File: config.mk
export PLATFORM = ihp-sg13g2
export DESIGN_NAME = writeback_unit
export DESIGN_NICKNAME = d
export VERILOG_FILES = /design/src/rtl/writeback_unit.sv
export SDC_FILE = /design/constraint.sdc
export NUM_CORES = 1
export LEC_CHECK = 0
export ABC_AREA = 1
export BUFFER_PORTS_ARGS = -buffer_cell sg13g2_buf_2
export CAP_MARGIN = 20
export CORE_MARGIN = 17
export CORE_UTILIZATION = 56
export CTS_CLUSTER_DIAMETER = 200
export CTS_CLUSTER_SIZE = 8
export DETAILED_ROUTE_END_ITERATION = 7
export HOLD_SLACK_MARGIN = 0.1
export PLACE_DENSITY = 0.79
export SYNTH_ARGS = -nofsm -noshare
export SYNTH_HDL_FRONTEND = slang
export SYNTH_SLANG_ARGS = --single-unit
File: constraint.sdc
create_clock -name clk -period 2.35 [get_ports clk]
set_clock_uncertainty 0.2 [all_clocks]
set_input_delay 0.1175 -clock clk [delete_from_list [all_inputs] [get_ports clk]]
set_output_delay 0.1175 -clock clk [all_outputs]
set_load 0.01 [all_outputs]
File: src/rtl/writeback_unit.sv
// writeback_unit: owns the regfile write port. Merges a single-cycle ALU
// stream (priority) with a buffered long-op stream, publishes a
// pending-write mask, and with WB_FORWARD_EN defined adds an operand
// forwarding mux for the write currently in flight.
// REG_ADDR_SIZE / REG_SIZE defaults match the project constants.svh values.
module writeback_unit #(
   parameter int unsigned FIFO_DEPTH    = 4,
   parameter int unsigned STARVE_LIMIT  = 8,
   parameter int unsigned REG_ADDR_SIZE = 5,
   parameter int unsigned REG_SIZE      = 32
) (
   input  logic                          clk,
   input  logic                          reset,
   input  logic                          AluValid,
   input  logic [REG_ADDR_SIZE-1:0]      AluReg,
   input  logic [REG_SIZE-1:0]           AluData,
   output logic                          AluStall,
   input  logic                          LongValid,
   output logic                          LongReady,
   input  logic [REG_ADDR_SIZE-1:0]      LongReg,
   input  logic [REG_SIZE-1:0]           LongData,
   output logic                          WriteEnable,
   output logic [REG_ADDR_SIZE-1:0]      WriteReg,
   output logic [REG_SIZE-1:0]           WriteData,
   output logic [(2**REG_ADDR_SIZE)-1:0] PendingMask
`ifdef WB_FORWARD_EN
   ,
   input  logic [REG_ADDR_SIZE-1:0]      RegA,
   input  logic [REG_ADDR_SIZE-1:0]      RegB,
   input  logic [REG_SIZE-1:0]           Data1,
   input  logic [REG_SIZE-1:0]           Data2,
   output logic [REG_SIZE-1:0]           OpA,
   output logic [REG_SIZE-1:0]           OpB
`endif
);

   localparam int unsigned PTR_W = $clog2(FIFO_DEPTH);
   localparam int unsigned CNT_W = PTR_W + 1;
   localparam int unsigned AGE_W = $clog2(STARVE_LIMIT + 1);

   logic [REG_ADDR_SIZE-1:0] fifo_reg  [FIFO_DEPTH];
   logic [REG_SIZE-1:0]      fifo_data [FIFO_DEPTH];
   logic [PTR_W-1:0]         wr_ptr;
   logic [PTR_W-1:0]         rd_ptr;
   logic [CNT_W-1:0]         count;
   logic [AGE_W-1:0]         age;
   logic [AGE_W-1:0]         age_next;
   logic                     fifo_empty;
   logic                     push;
   logic                     pop;
   logic                     alu_take;
   logic [PTR_W-1:0]         slot_off;

   // Handshake and write-source selection; AluStall forces the FIFO head out.
   always_comb begin
      fifo_empty = (count == '0);
      LongReady  = !reset && (count < CNT_W'(FIFO_DEPTH));
      push       = LongValid && LongReady;
      pop        = !fifo_empty && (AluStall || !AluValid);
      alu_take   = AluValid && !pop;
      age_next   = age;
      if (pop || fifo_empty) begin
         age_next = '0;
      end else if (age != AGE_W'(STARVE_LIMIT)) begin
         age_next = age + AGE_W'(1);
      end
   end

   // Control state and registered write port.
   always_ff @(posedge clk) begin
      if (reset) begin
         wr_ptr      <= '0;
         rd_ptr      <= '0;
         count       <= '0;
         age         <= '0;
         AluStall    <= 1'b0;
         WriteEnable <= 1'b0;
         WriteReg    <= '0;
         WriteData   <= '0;
      end else begin
         if (push) wr_ptr <= wr_ptr + PTR_W'(1);
         if (pop)  rd_ptr <= rd_ptr + PTR_W'(1);
         count       <= count + CNT_W'(push) - CNT_W'(pop);
         age         <= age_next;
         AluStall    <= (age_next == AGE_W'(STARVE_LIMIT));
         WriteEnable <= pop || alu_take;
         if (pop) begin
            WriteReg  <= fifo_reg[rd_ptr];
            WriteData <= fifo_data[rd_ptr];
         end else if (alu_take) begin
            WriteReg  <= AluReg;
            WriteData <= AluData;
         end
      end
   end

   // Long-op payload storage; no reset needed, validity tracked by count.
   always_ff @(posedge clk) begin
      if (push) begin
         fifo_reg[wr_ptr]  <= LongReg;
         fifo_data[wr_ptr] <= LongData;
      end
   end

   // Pending mask: every occupied FIFO slot plus the write in flight.
   always_comb begin
      PendingMask = '0;
      slot_off    = '0;
      for (int unsigned i = 0; i < FIFO_DEPTH; i++) begin
         slot_off = PTR_W'(i) - rd_ptr;
         if ({1'b0, slot_off} < count) begin
            PendingMask[fifo_reg[i]] = 1'b1;
         end
      end
      if (WriteEnable) begin
         PendingMask[WriteReg] = 1'b1;
      end
   end

`ifdef WB_FORWARD_EN
   // Bypass regfile read data while the matching write has not committed.
   always_comb begin
      OpA = (WriteEnable && (WriteReg == RegA)) ? WriteData : Data1;
      OpB = (WriteEnable && (WriteReg == RegB)) ? WriteData : Data2;
   end
`endif

endmodule

# After elaboration in Yosys (flattened, before gate mapping)
# Memories as Yosys holds them, arrays and structs flattened. A register that Yosys moved wholly into a read port is not among the register bits.
# Cells that the tools add are included.
# totals
reg_bits,50
ramBits,148
input_bits,78
out_inout_bits,72
wordCells,85
n_memories,2
# mem_list
memory,words,width,read_ports,rd_ports_with_merged_regs,write_ports,line,text
fifo_data,4,32,1,1,1,42,logic [REG_SIZE-1:0] fifo_data [FIFO_DEPTH];
fifo_reg,4,5,5,1,1,41,logic [REG_ADDR_SIZE-1:0] fifo_reg [FIFO_DEPTH];
# op_classes
n_addsub,9
n_lt_le_gt_ge,15
eq_ne,2
mux,27
bitwise_logic,4
reduce_logical,18
# op_table
op,n
two-way mux 32 bit,7
bitwise OR 32 bit,4
< comparator 5 x 6 -> 1 bit (second input constant),5
demux 1 bit (select 5 bit),5
greater-or-equal comparator 5 x 1 -> 1 bit (second input constant),5
< comparator 2 x 3 -> 1 bit,4
two-way mux 5 bit,2
logical AND 1 bit,9
two-way mux 2 bit,4
two-way mux 4 bit,2
two-way mux 1 bit,7
adder 2 x 1 -> 2 bit (second input constant),2
adder 4 x 1 -> 4 bit (second input constant),1
== test 4 bit (second input constant),1
zero test 1 bit,4
!= test 4 bit (second input constant),1
subtractor 1 x 2 -> 2 bit (first input constant),2
subtractor 2 bit (first input constant),2
adder 3 x 1 -> 3 bit,1
zero test 3 bit,1
logical OR 1 bit,3
< comparator 3 bit (second input constant),1
subtractor 3 x 1 -> 3 bit,1
nonzero test 2 bit,1

# Logic depth before layout (Yosys ltp)
# Gate-level depths: netlist (run 1).
# logic_depth
word_depth,13
mapped_depth,11
depth_no_buf,10

# Least setup slack after synthesis (run 1)
# No wires, ideal clock.
# synth_path
path_type,reg2out
start,reg count[1]
end,out PendingMask[0]
arrival_ns,0.890
t_required_ns,2.033
path_slack_ns,1.143
stages_incl_launch_ff,10
n_path_buf,3
cell_sequence,dfrbpq_1 -> buf_8 -> nor2_2 -> nand2_2 -> nand2_1 -> nand2b_1 -> buf_4 -> buf_4 -> nand4_1 -> nand3_1
# synth_via
elab_chain_len,10
word_cells_on_any_way,13
classes_between,order compare (4); mux (5); bitwise (4)
# synth_lines
item,line,text
from (decl),45,logic [CNT_W-1:0] count;
from (signal assigned),83,count <= count + CNT_W'(push) - CNT_W'(pop);
< comparator 2 x 3 -> 1 bit,111,"if ({1'b0, slot_off} < count) begin"
two-way mux 32 bit,111,
bitwise OR 32 bit (no line),--,
two-way mux 32 bit,111,
bitwise OR 32 bit (no line),--,
two-way mux 32 bit,111,
bitwise OR 32 bit (no line),--,
two-way mux 32 bit (*),111,
bitwise OR 32 bit (no line),--,
two-way mux 32 bit (*),115,if (WriteEnable) begin
to (decl),25,output logic [(2**REG_ADDR_SIZE)-1:0] PendingMask
# Every way passes the cells marked *; elsewhere a longest branch is shown, timed or not.

==> results.md, run 1 <==
- The critical path goes through buf_2 -> buf_1 -> buf_1 -> a21oi_1 -> o21ai_1 -> nand3_1 -> nand3_1 -> dlygate4sd3_1 -> o21ai_1 -> dlygate4sd3_1.
- Counting the fill cells in the layout gives 1636.
- The average detailed-routed wire length per instance is 23.3 µm.
- The required time at the worst-slack endpoint is 2.40 ns.
- The initial antenna violation count is 0.
- The multi-input combinational cells in the finished layout cover a total of 8650 µm².
- The time the final worst path needs with I/O delays and setup is 2.20 ns.
- The number of max-slew violations in the final report came to 0.
- The peak fanout along the critical path is 8.
- The HPWL after detailed placement is 35000 µm.
- The number of hold violations in the final report is 0.
- The pre-antenna-repair detailed-routing pass consisted of 5 iterations.
- The tree built by TritonCTS fans out to 200 sinks.
- The sequential cell area is 9800 µm².
- The average instance area after synthesis is 14.0 µm².
- The iteration-0 DRC count of the detailed router is 780.
- The reported max-cap violation count is 0.
- The antenna violation net count after detailed routing is 0.
- The largest delay contributor family on the critical path is buffers and inverters.
- The total of warnings raised by yosys is 1.
- The number of remaining DRC errors is 0.
- Data on the critical path arrives at its endpoint at 2.25 ns.
- The nature of the critical path startpoint is a register.
- The final antenna diode count is 0.
- The final cycle utilization of the critical path is 0.934.
- The floorplan has 50 rows.
- The via count of the first global-routing pass is 11796.
- The final instance count without filler cells is 2093.
- The checks that failed: fanout limit.
- Detailed routing placed a total of 19200 µm of wire on Metal3.
- For this run, the total global-route usage over all layers was measured as 0.124.
- Compared with the post-synthesis result, the final layout area differs by 31.6%.
- The critical path contains buffers and inverters numbering 5 combined.
- The min-delay analysis places its worst path in the category register to register.
- The synthesized netlist occupies a cell area of 20900 µm².
- The starting density of the core is 0.574.
- The global-route wire length before repair is 76600 µm.
- For this design the static power due to leakage is 756 nW.
- The measured slew at the worst slew-check pin is 0.487 ns.
- In the layout the commonest cells are nand2_1 (266), o21ai_1 (261), tiehi (200).
- The run finished, with violations left.
- The via density per instance is 5.71.
- The flop-to-flop setup slack is 0.15 ns.
- The netlist uses 26 different library cells.
- Routability-driven placement finished with a final weighted congestion of 0.506.
- Setup repair after global routing left no endpoint under its margin.
- Of the cells placed in the final design, the portion with a size suffix greater than 1 is 0.119.
- The worst relative slew slack is 0.806.
- Counting tap cells, the placed design contains a total of 1860 instances.
- The most frequent standard cell in the layout excluding fill and tap cells is nand2_1.
- Global routing finished with a remaining overflow of 0.
- The die outline area is 51700 µm².
- At the end of the flow the core is filled with cells to 0.756.
- The maximum resistive drop on vdd is 12.0 mV.
- The die is 227 µm wide.
- After synthesis the netlist holds a flip-flop and latch count of 200.
- The number of max-fanout violations in the final report is 1.
- The sum of negative setup slack is 0 ns.
- The minimum hold slack is 0.0965 ns.
- TritonCTS built the clock tree.
- The worst setup path is captured at a register.
- The master of the slowest instance on the critical path is dlygate4sd3_1.
- The length of routed Metal4 wiring is 3480 µm.
- The clock reaches the later pin of the worst-skew pair after 0.38 ns.
- Counting every instance in the synthesized netlist gives 1500.
- No sink is reached through more buffers than the 3 on the longest clock path.
- The die is 227 µm tall.
- The ratio of total power to cell area is 450 nW/µm².
- The final layout contains 2165 nets.
- The number of vias after detailed routing is 11946.
- The clock-pin slew reported for the worst setup and hold paths after clock tree synthesis is 0.03 ns.
- The post-route total power is 12.4 mW.
- The fmax is 455 MHz.
- The number of tap instances is 0.
- The total setup violations reported at the end of the flow is 0.
- The startpoint of the worst hold path is fifo_data[2][19]$_DFFE_PP_.
- The H-tree was split into 5 levels.
- Buffers placed on the I/O ports in this run total 149.
- The number of flip-flops under the largest register name is 128.
- The TritonCTS buffer count is 49.
- The share of the Yosys chip area taken by registers is 0.468.
- The area of the placeable core is 36500 µm².
- The Metal2 routed wirelength after detailed routing is 26100 µm.
- The clock root buffer master is buf_8.
- Entering global routing, the biggest net connects 17 pins.
- In this run the count of I/O pins placed on the die edge is 150.
- In this design, the stage delay of the slowest critical-path cell is 0.38 ns.
- Summed over all layers, the routed wires come to 48900 µm.
- The critical setup path kind is register to register.
## worst register-to-register path, stage delays in order, from the launching register on
cell,delay (ns)
dfrbpq_2,0.23
buf_2,0.14
buf_1,0.16
buf_1,0.20
a21oi_1,0.10
o21ai_1,0.05
nand3_1,0.12
nand3_1,0.05
dlygate4sd3_1,0.38
o21ai_1,0.05
dlygate4sd3_1,0.38
## synth_stat cells
library cell / n / share of area
a21oi_1: 80 / 0.035
a21oi_2: 1 / 0.00069
and2_1: 2 / 0.00087
buf_1: 28 / 0.0097
buf_16: 3 / 0.0065
buf_2: 33 / 0.014
buf_4: 26 / 0.018
buf_8: 20 / 0.023
dfrbpq_1: 200 / 0.47
inv_1: 182 / 0.047
inv_2: 2 / 0.00069
nand2_1: 266 / 0.092
nand2_2: 10 / 0.0052
nand2b_1: 41 / 0.018
nand3_1: 137 / 0.059
nand4_1: 32 / 0.017
nor2_1: 70 / 0.024
nor2_2: 6 / 0.0031
nor2b_1: 42 / 0.018
nor3_1: 49 / 0.021
nor3_2: 5 / 0.0039
nor4_1: 1 / 0.00052
o21ai_1: 261 / 0.11
tiehi: 1 / 0.00035
xnor2_1: 1 / 0.00069
xor2_1: 1 / 0.00069
## layer usage
metal / GRT usage / share of wire / vias to the layer above
Metal1: - / - / 6020
Metal2: 0.324 / 0.53 / 5389
Metal3: 0.179 / 0.39 / 524
Metal4: 0.00734 / 0.071 / 13
Metal5: 0 / 0.0026 / -
## area by class of cell
type	instances	area share
Clock buffer	49	0.0546
Clock inverter	8	0.00158
Inverter	184	0.0366
Multi-Input combinational cell	1005	0.314
Sequential cell	200	0.355
Tie cell	200	0.0526
Timing Repair Buffer	447	0.185
## metrics by stage
| stage | cell area [µm²] | setup WS, ns |
|---|---|---|
| floorplan | 22400 | 1.14 |
| global placement | 23200 | 0.640 |
| detailed placement | 23200 | 0.601 |
| CTS | 27500 | 0.0112 |
| global route | 27600 | 0.0375 |
| finish | 27600 | 0.154 |
## kinds of logic (layout without fill, tap and decap cells)
group                     Yosys count  count (layout)  share of synthesized area
DFF                               200             200                      0.468
AOI/OAI and AO/OA                 342             342                      0.148
buffers and inverters             294             688                      0.119
other                               1             200                   0.000346
and+or+nand+nor                   661             661                      0.263
xor gates and xnor gates            2               2                    0.00139
## power breakdown
part	internal (mW)	switching, mW
clock network	2.03	1.06
registers	5.83	0.392
logic	1.35	1.73
total	9.22	3.18
## worst paths after layout
kind,end,cells past startpoint
max,WriteData[8]$_SDFFE_PP0P_,10
min reg2reg,fifo_data[2][19]$_DFFE_PP_,2
min,fifo_data[2][19]$_DFFE_PP_,2
max reg2reg,WriteData[8]$_SDFFE_PP0P_,10
## repair_timing
action,in CTS,in global routing
gates resized for setup,0,19
endpoints found under the setup margin,0,18
endpoints found under the hold margin,199,0
setup buffers,0,7
hold buffers,169,0
Power figures use the tool's default switching activity.
==> run 2: changes to the inputs <==
--- a/config.mk
+++ b/config.mk
@@ -8,13 +8,13 @@
 export ABC_AREA = 1
 export BUFFER_PORTS_ARGS = -buffer_cell sg13g2_buf_2
 export CAP_MARGIN = 20
-export CORE_MARGIN = 17
-export CORE_UTILIZATION = 56
+export CORE_MARGIN = 24
+export CORE_UTILIZATION = 45
 export CTS_CLUSTER_DIAMETER = 200
 export CTS_CLUSTER_SIZE = 8
 export DETAILED_ROUTE_END_ITERATION = 7
 export HOLD_SLACK_MARGIN = 0.1
-export PLACE_DENSITY = 0.79
+export PLACE_DENSITY = 0.68
 export SYNTH_ARGS = -nofsm -noshare
 export SYNTH_HDL_FRONTEND = slang
 export SYNTH_SLANG_ARGS = --single-unit
==> constraint.sdc (replaced) <==
create_clock -name clk -period 1.8 [get_ports clk]
set_clock_uncertainty 0.2 [all_clocks]
set_input_delay 0.09 -clock clk [delete_from_list [all_inputs] [get_ports clk]]
set_output_delay 0.09 -clock clk [all_outputs]
set_load 0.01 [all_outputs]
==> run 2 against run 1 <==
The run still ends with fanout limit unresolved. Combinational power increased by 35%. Wire length increased by 0.80%. Critical path depth decreased by 2. Sequential cell count unchanged. Sequential power increased by 31%. Total power increased by 32%. Register-to-register slack got worse by 0.098 ns. Final area increased by 1.6%. Global-route usage decreased by 3.1 points. Highest routed layer unchanged.
==> results.md, run 2 (synthesis gave the netlist of run 1 again) <==
- The run finished, with violations left.
- The checks that failed: fanout limit.
- In this run the worst path has a maximum fanout of 8.
- After detailed routing, the average wire length per cell comes to 23.4 µm.
- The CTS tree is built.
- The nature of the critical path startpoint is a register.
- Row generation in the floorplan step produced 56 rows.
- The congestion estimate from routability-driven global placement came to 0.555.
- Of the available clock period, the critical path in the final layout requires 0.969.
- The number of max-fanout violations in the final report is 1.
- The clock root buffer master is buf_8.
- The number of buffers and inverters on the critical path is 3.
- The number of remaining DRC errors is 0.
- The Metal2 routed wirelength after detailed routing is 26100 µm.
- The depth of the CTS H-tree is 5.
- Dividing total power by cell area gives a power density of 583 nW/µm².
- The y dimension of the die is 264 µm.
- Signal routing reaches up to Metal5.
- The area growth from synthesis to layout is 33.7%.
- After legalization and detailed placement, the total HPWL measured 37000 µm.
- Summed over all layers, the routed wires come to 49300 µm.
- The share of final-layout standard cells stronger than drive strength 1 is 0.156.
- Setup violations remaining at the end of the flow were counted as 0.
- The clock passes through at most 3 buffers.
- The final net count is 2181.
- After filler insertion, the fill cell instance count of the layout stands at 2466.
- The clock net sink count is 200.
- The count of nets left with antenna violations once routing finished came out at 0.
- The worst hold-check path type is register to register.
- The worst relative slew slack is 0.833.
- The clock-pin slew reported for the worst setup and hold paths after clock tree synthesis is 0.03 ns.
- The element type at the critical path end is a register.
- The length of routed Metal4 wiring is 1990 µm.
- In this run, placement finished with an instance count of 1882.
- The total global-route track usage is 0.0929.
- Across all layers, the routed design uses 11597 vias.
- The starting density of the core is 0.459.
- The number of top-level design ports is 150.
- The clock latency on the worst-skew pair is 0.37 ns.
- Input and output buffers added on the ports amount to 149.
- The via count of the first global-routing pass is 11743.
- The flow inserted 0 tap cells.
- Registers take 9810 µm².
- The initial antenna violation count is 0.
- The fmax is 574 MHz.
- The die outline area is 69600 µm².
- In the detailed route, the total length drawn on Metal3 is 21100 µm.
- For this run, the share of the core covered by cells in the final layout is 0.614.
- From left edge to right edge, the die measures 264 µm.
- The global-route wire length before repair is 76700 µm.
- Buffers inserted during clock tree synthesis total 49.
- After detailed routing, the number of vias per cell comes to 5.50.
- The reported max-cap violation count is 0.
- The measured slew at the worst slew-check pin is 0.418 ns.
- Summing all multi-input logic gate instances after layout gives 8850 µm².
- Entering global routing, the biggest net connects 17 pins.
- The area of the placeable core is 45600 µm².
- The most frequent standard cell in the layout excluding fill and tap cells is o21ai_1.
- The number of antenna diodes in the final layout is 0.
- Walking the worst path, the cells encountered are buf_1 -> buf_1 -> a21oi_1 -> o21ai_1 -> nand3_1 -> nand3_1 -> dlygate4sd3_1 -> o21ai_1.
- The number of max-slew violations in the final report is 0.
- The master of the slowest instance on the critical path is dlygate4sd3_1.
- The total congestion overflow after global routing is 0.
- The signal arrival time at the worst endpoint is 1.79 ns.
- The final instance count without filler cells is 2109.
- The worst-case IR drop observed on VDD is 9.17 mV.
- For this run, the slowest stage of the critical path takes 0.39 ns.
- The critical setup path kind is register to register.
- The largest delay contributor family on the critical path is buffers and inverters.
- The first TritonRoute pass finished after 5 iterations.
- Setup repair after global routing could not meet its margin everywhere.
- The library cells used most frequently in the layout, excluding fill and tap cells, are o21ai_1 (261), nand2_1 (248), tiehi (200).
- The number of hold violations in the final report is 0.
- The number of flip-flops under the largest register name is 128.
- The time the final worst path needs with I/O delays and setup is 1.74 ns.
- In this run, the number of DRC markers left after iteration 0 of detailed routing was 662.
- The leakage power total is 1280 nW.
- The required time at the worst-slack endpoint is 1.85 ns.
## run 2: layout make-up
| type | instances | share of cell area |
|---|---|---|
| flip-flops and latches | 200 | 0.350 |
| repair buffers | 463 | 0.190 |
| tie cells | 200 | 0.0518 |
| clock buffers | 49 | 0.0537 |
| multi-input cells | 1005 | 0.316 |
| clock inverters | 8 | 0.00155 |
| inverters | 184 | 0.0365 |
## run 2: final timing paths
| path | end | startpoint | depth (start not counted) | slack (ns) |
|---|---|---|---|---|
| max | WriteData[9]$_SDFFE_PP0P_ | register | 8 | 0.06 |
| min | fifo_data[1][16]$_DFFE_PP_ | fifo_data[1][16]$_DFFE_PP_ | 2 | 0.1 |
| max reg2reg | WriteData[9]$_SDFFE_PP0P_ | register | 8 | 0.06 |
| min reg2reg | fifo_data[1][16]$_DFFE_PP_ | fifo_data[1][16]$_DFFE_PP_ | 2 | 0.1 |
## run 2: per-layer routing
metal   vias up  global-route usage
Metal5        -                   0
Metal4        6             0.00318
Metal3      294               0.146
Metal2     5229               0.231
Metal1     6068                   -
## run 2: per-stage QoR
step / hold slack (ns) / power, mW / setup slack (ns) / cell area, µm² / TNS, ns
final: 0.0962 / 16.3 / 0.0564 / 28000 / 0
after CTS: 0.100 / 16.1 / 0.00291 / 27500 / 0
after detailed placement: 0.0812 / 11.4 / 0.153 / 23300 / 0
after global routing: 0.106 / 17.1 / -0.0337 / 28000 / -0.236
after floorplan: 0.0110 / 10.3 / 0.620 / 22400 / 0
after global placement: 0.0781 / 11.3 / 0.156 / 23300 / 0
## run 2: worst reg2reg max path: cells and delay by family (launching register included)
kind                   cells  stage delay [ns]
AOI/OAI and AO/OA          3             0.25
buffers and inverters      3             0.75
DFF                        1             0.23
and+or+nand+nor            2             0.19
## run 2: report_power, final
group	total, mW	switching, mW	internal [mW]
registers	8.12	0.502	7.62
logic	4.16	2.27	1.89
clock network	4.04	1.39	2.65
## run 2: what timing repair did
item | 4_1_cts | 5_1_grt
cloned | 0 | 0
resized for setup | 9 | 93
endpoints found under the hold margin | 200 | 0
setup endpoints to repair | 32 | 52
pin swaps | 5 | 23
hold buffers | 154 | 0
setup buffers | 7 | 13
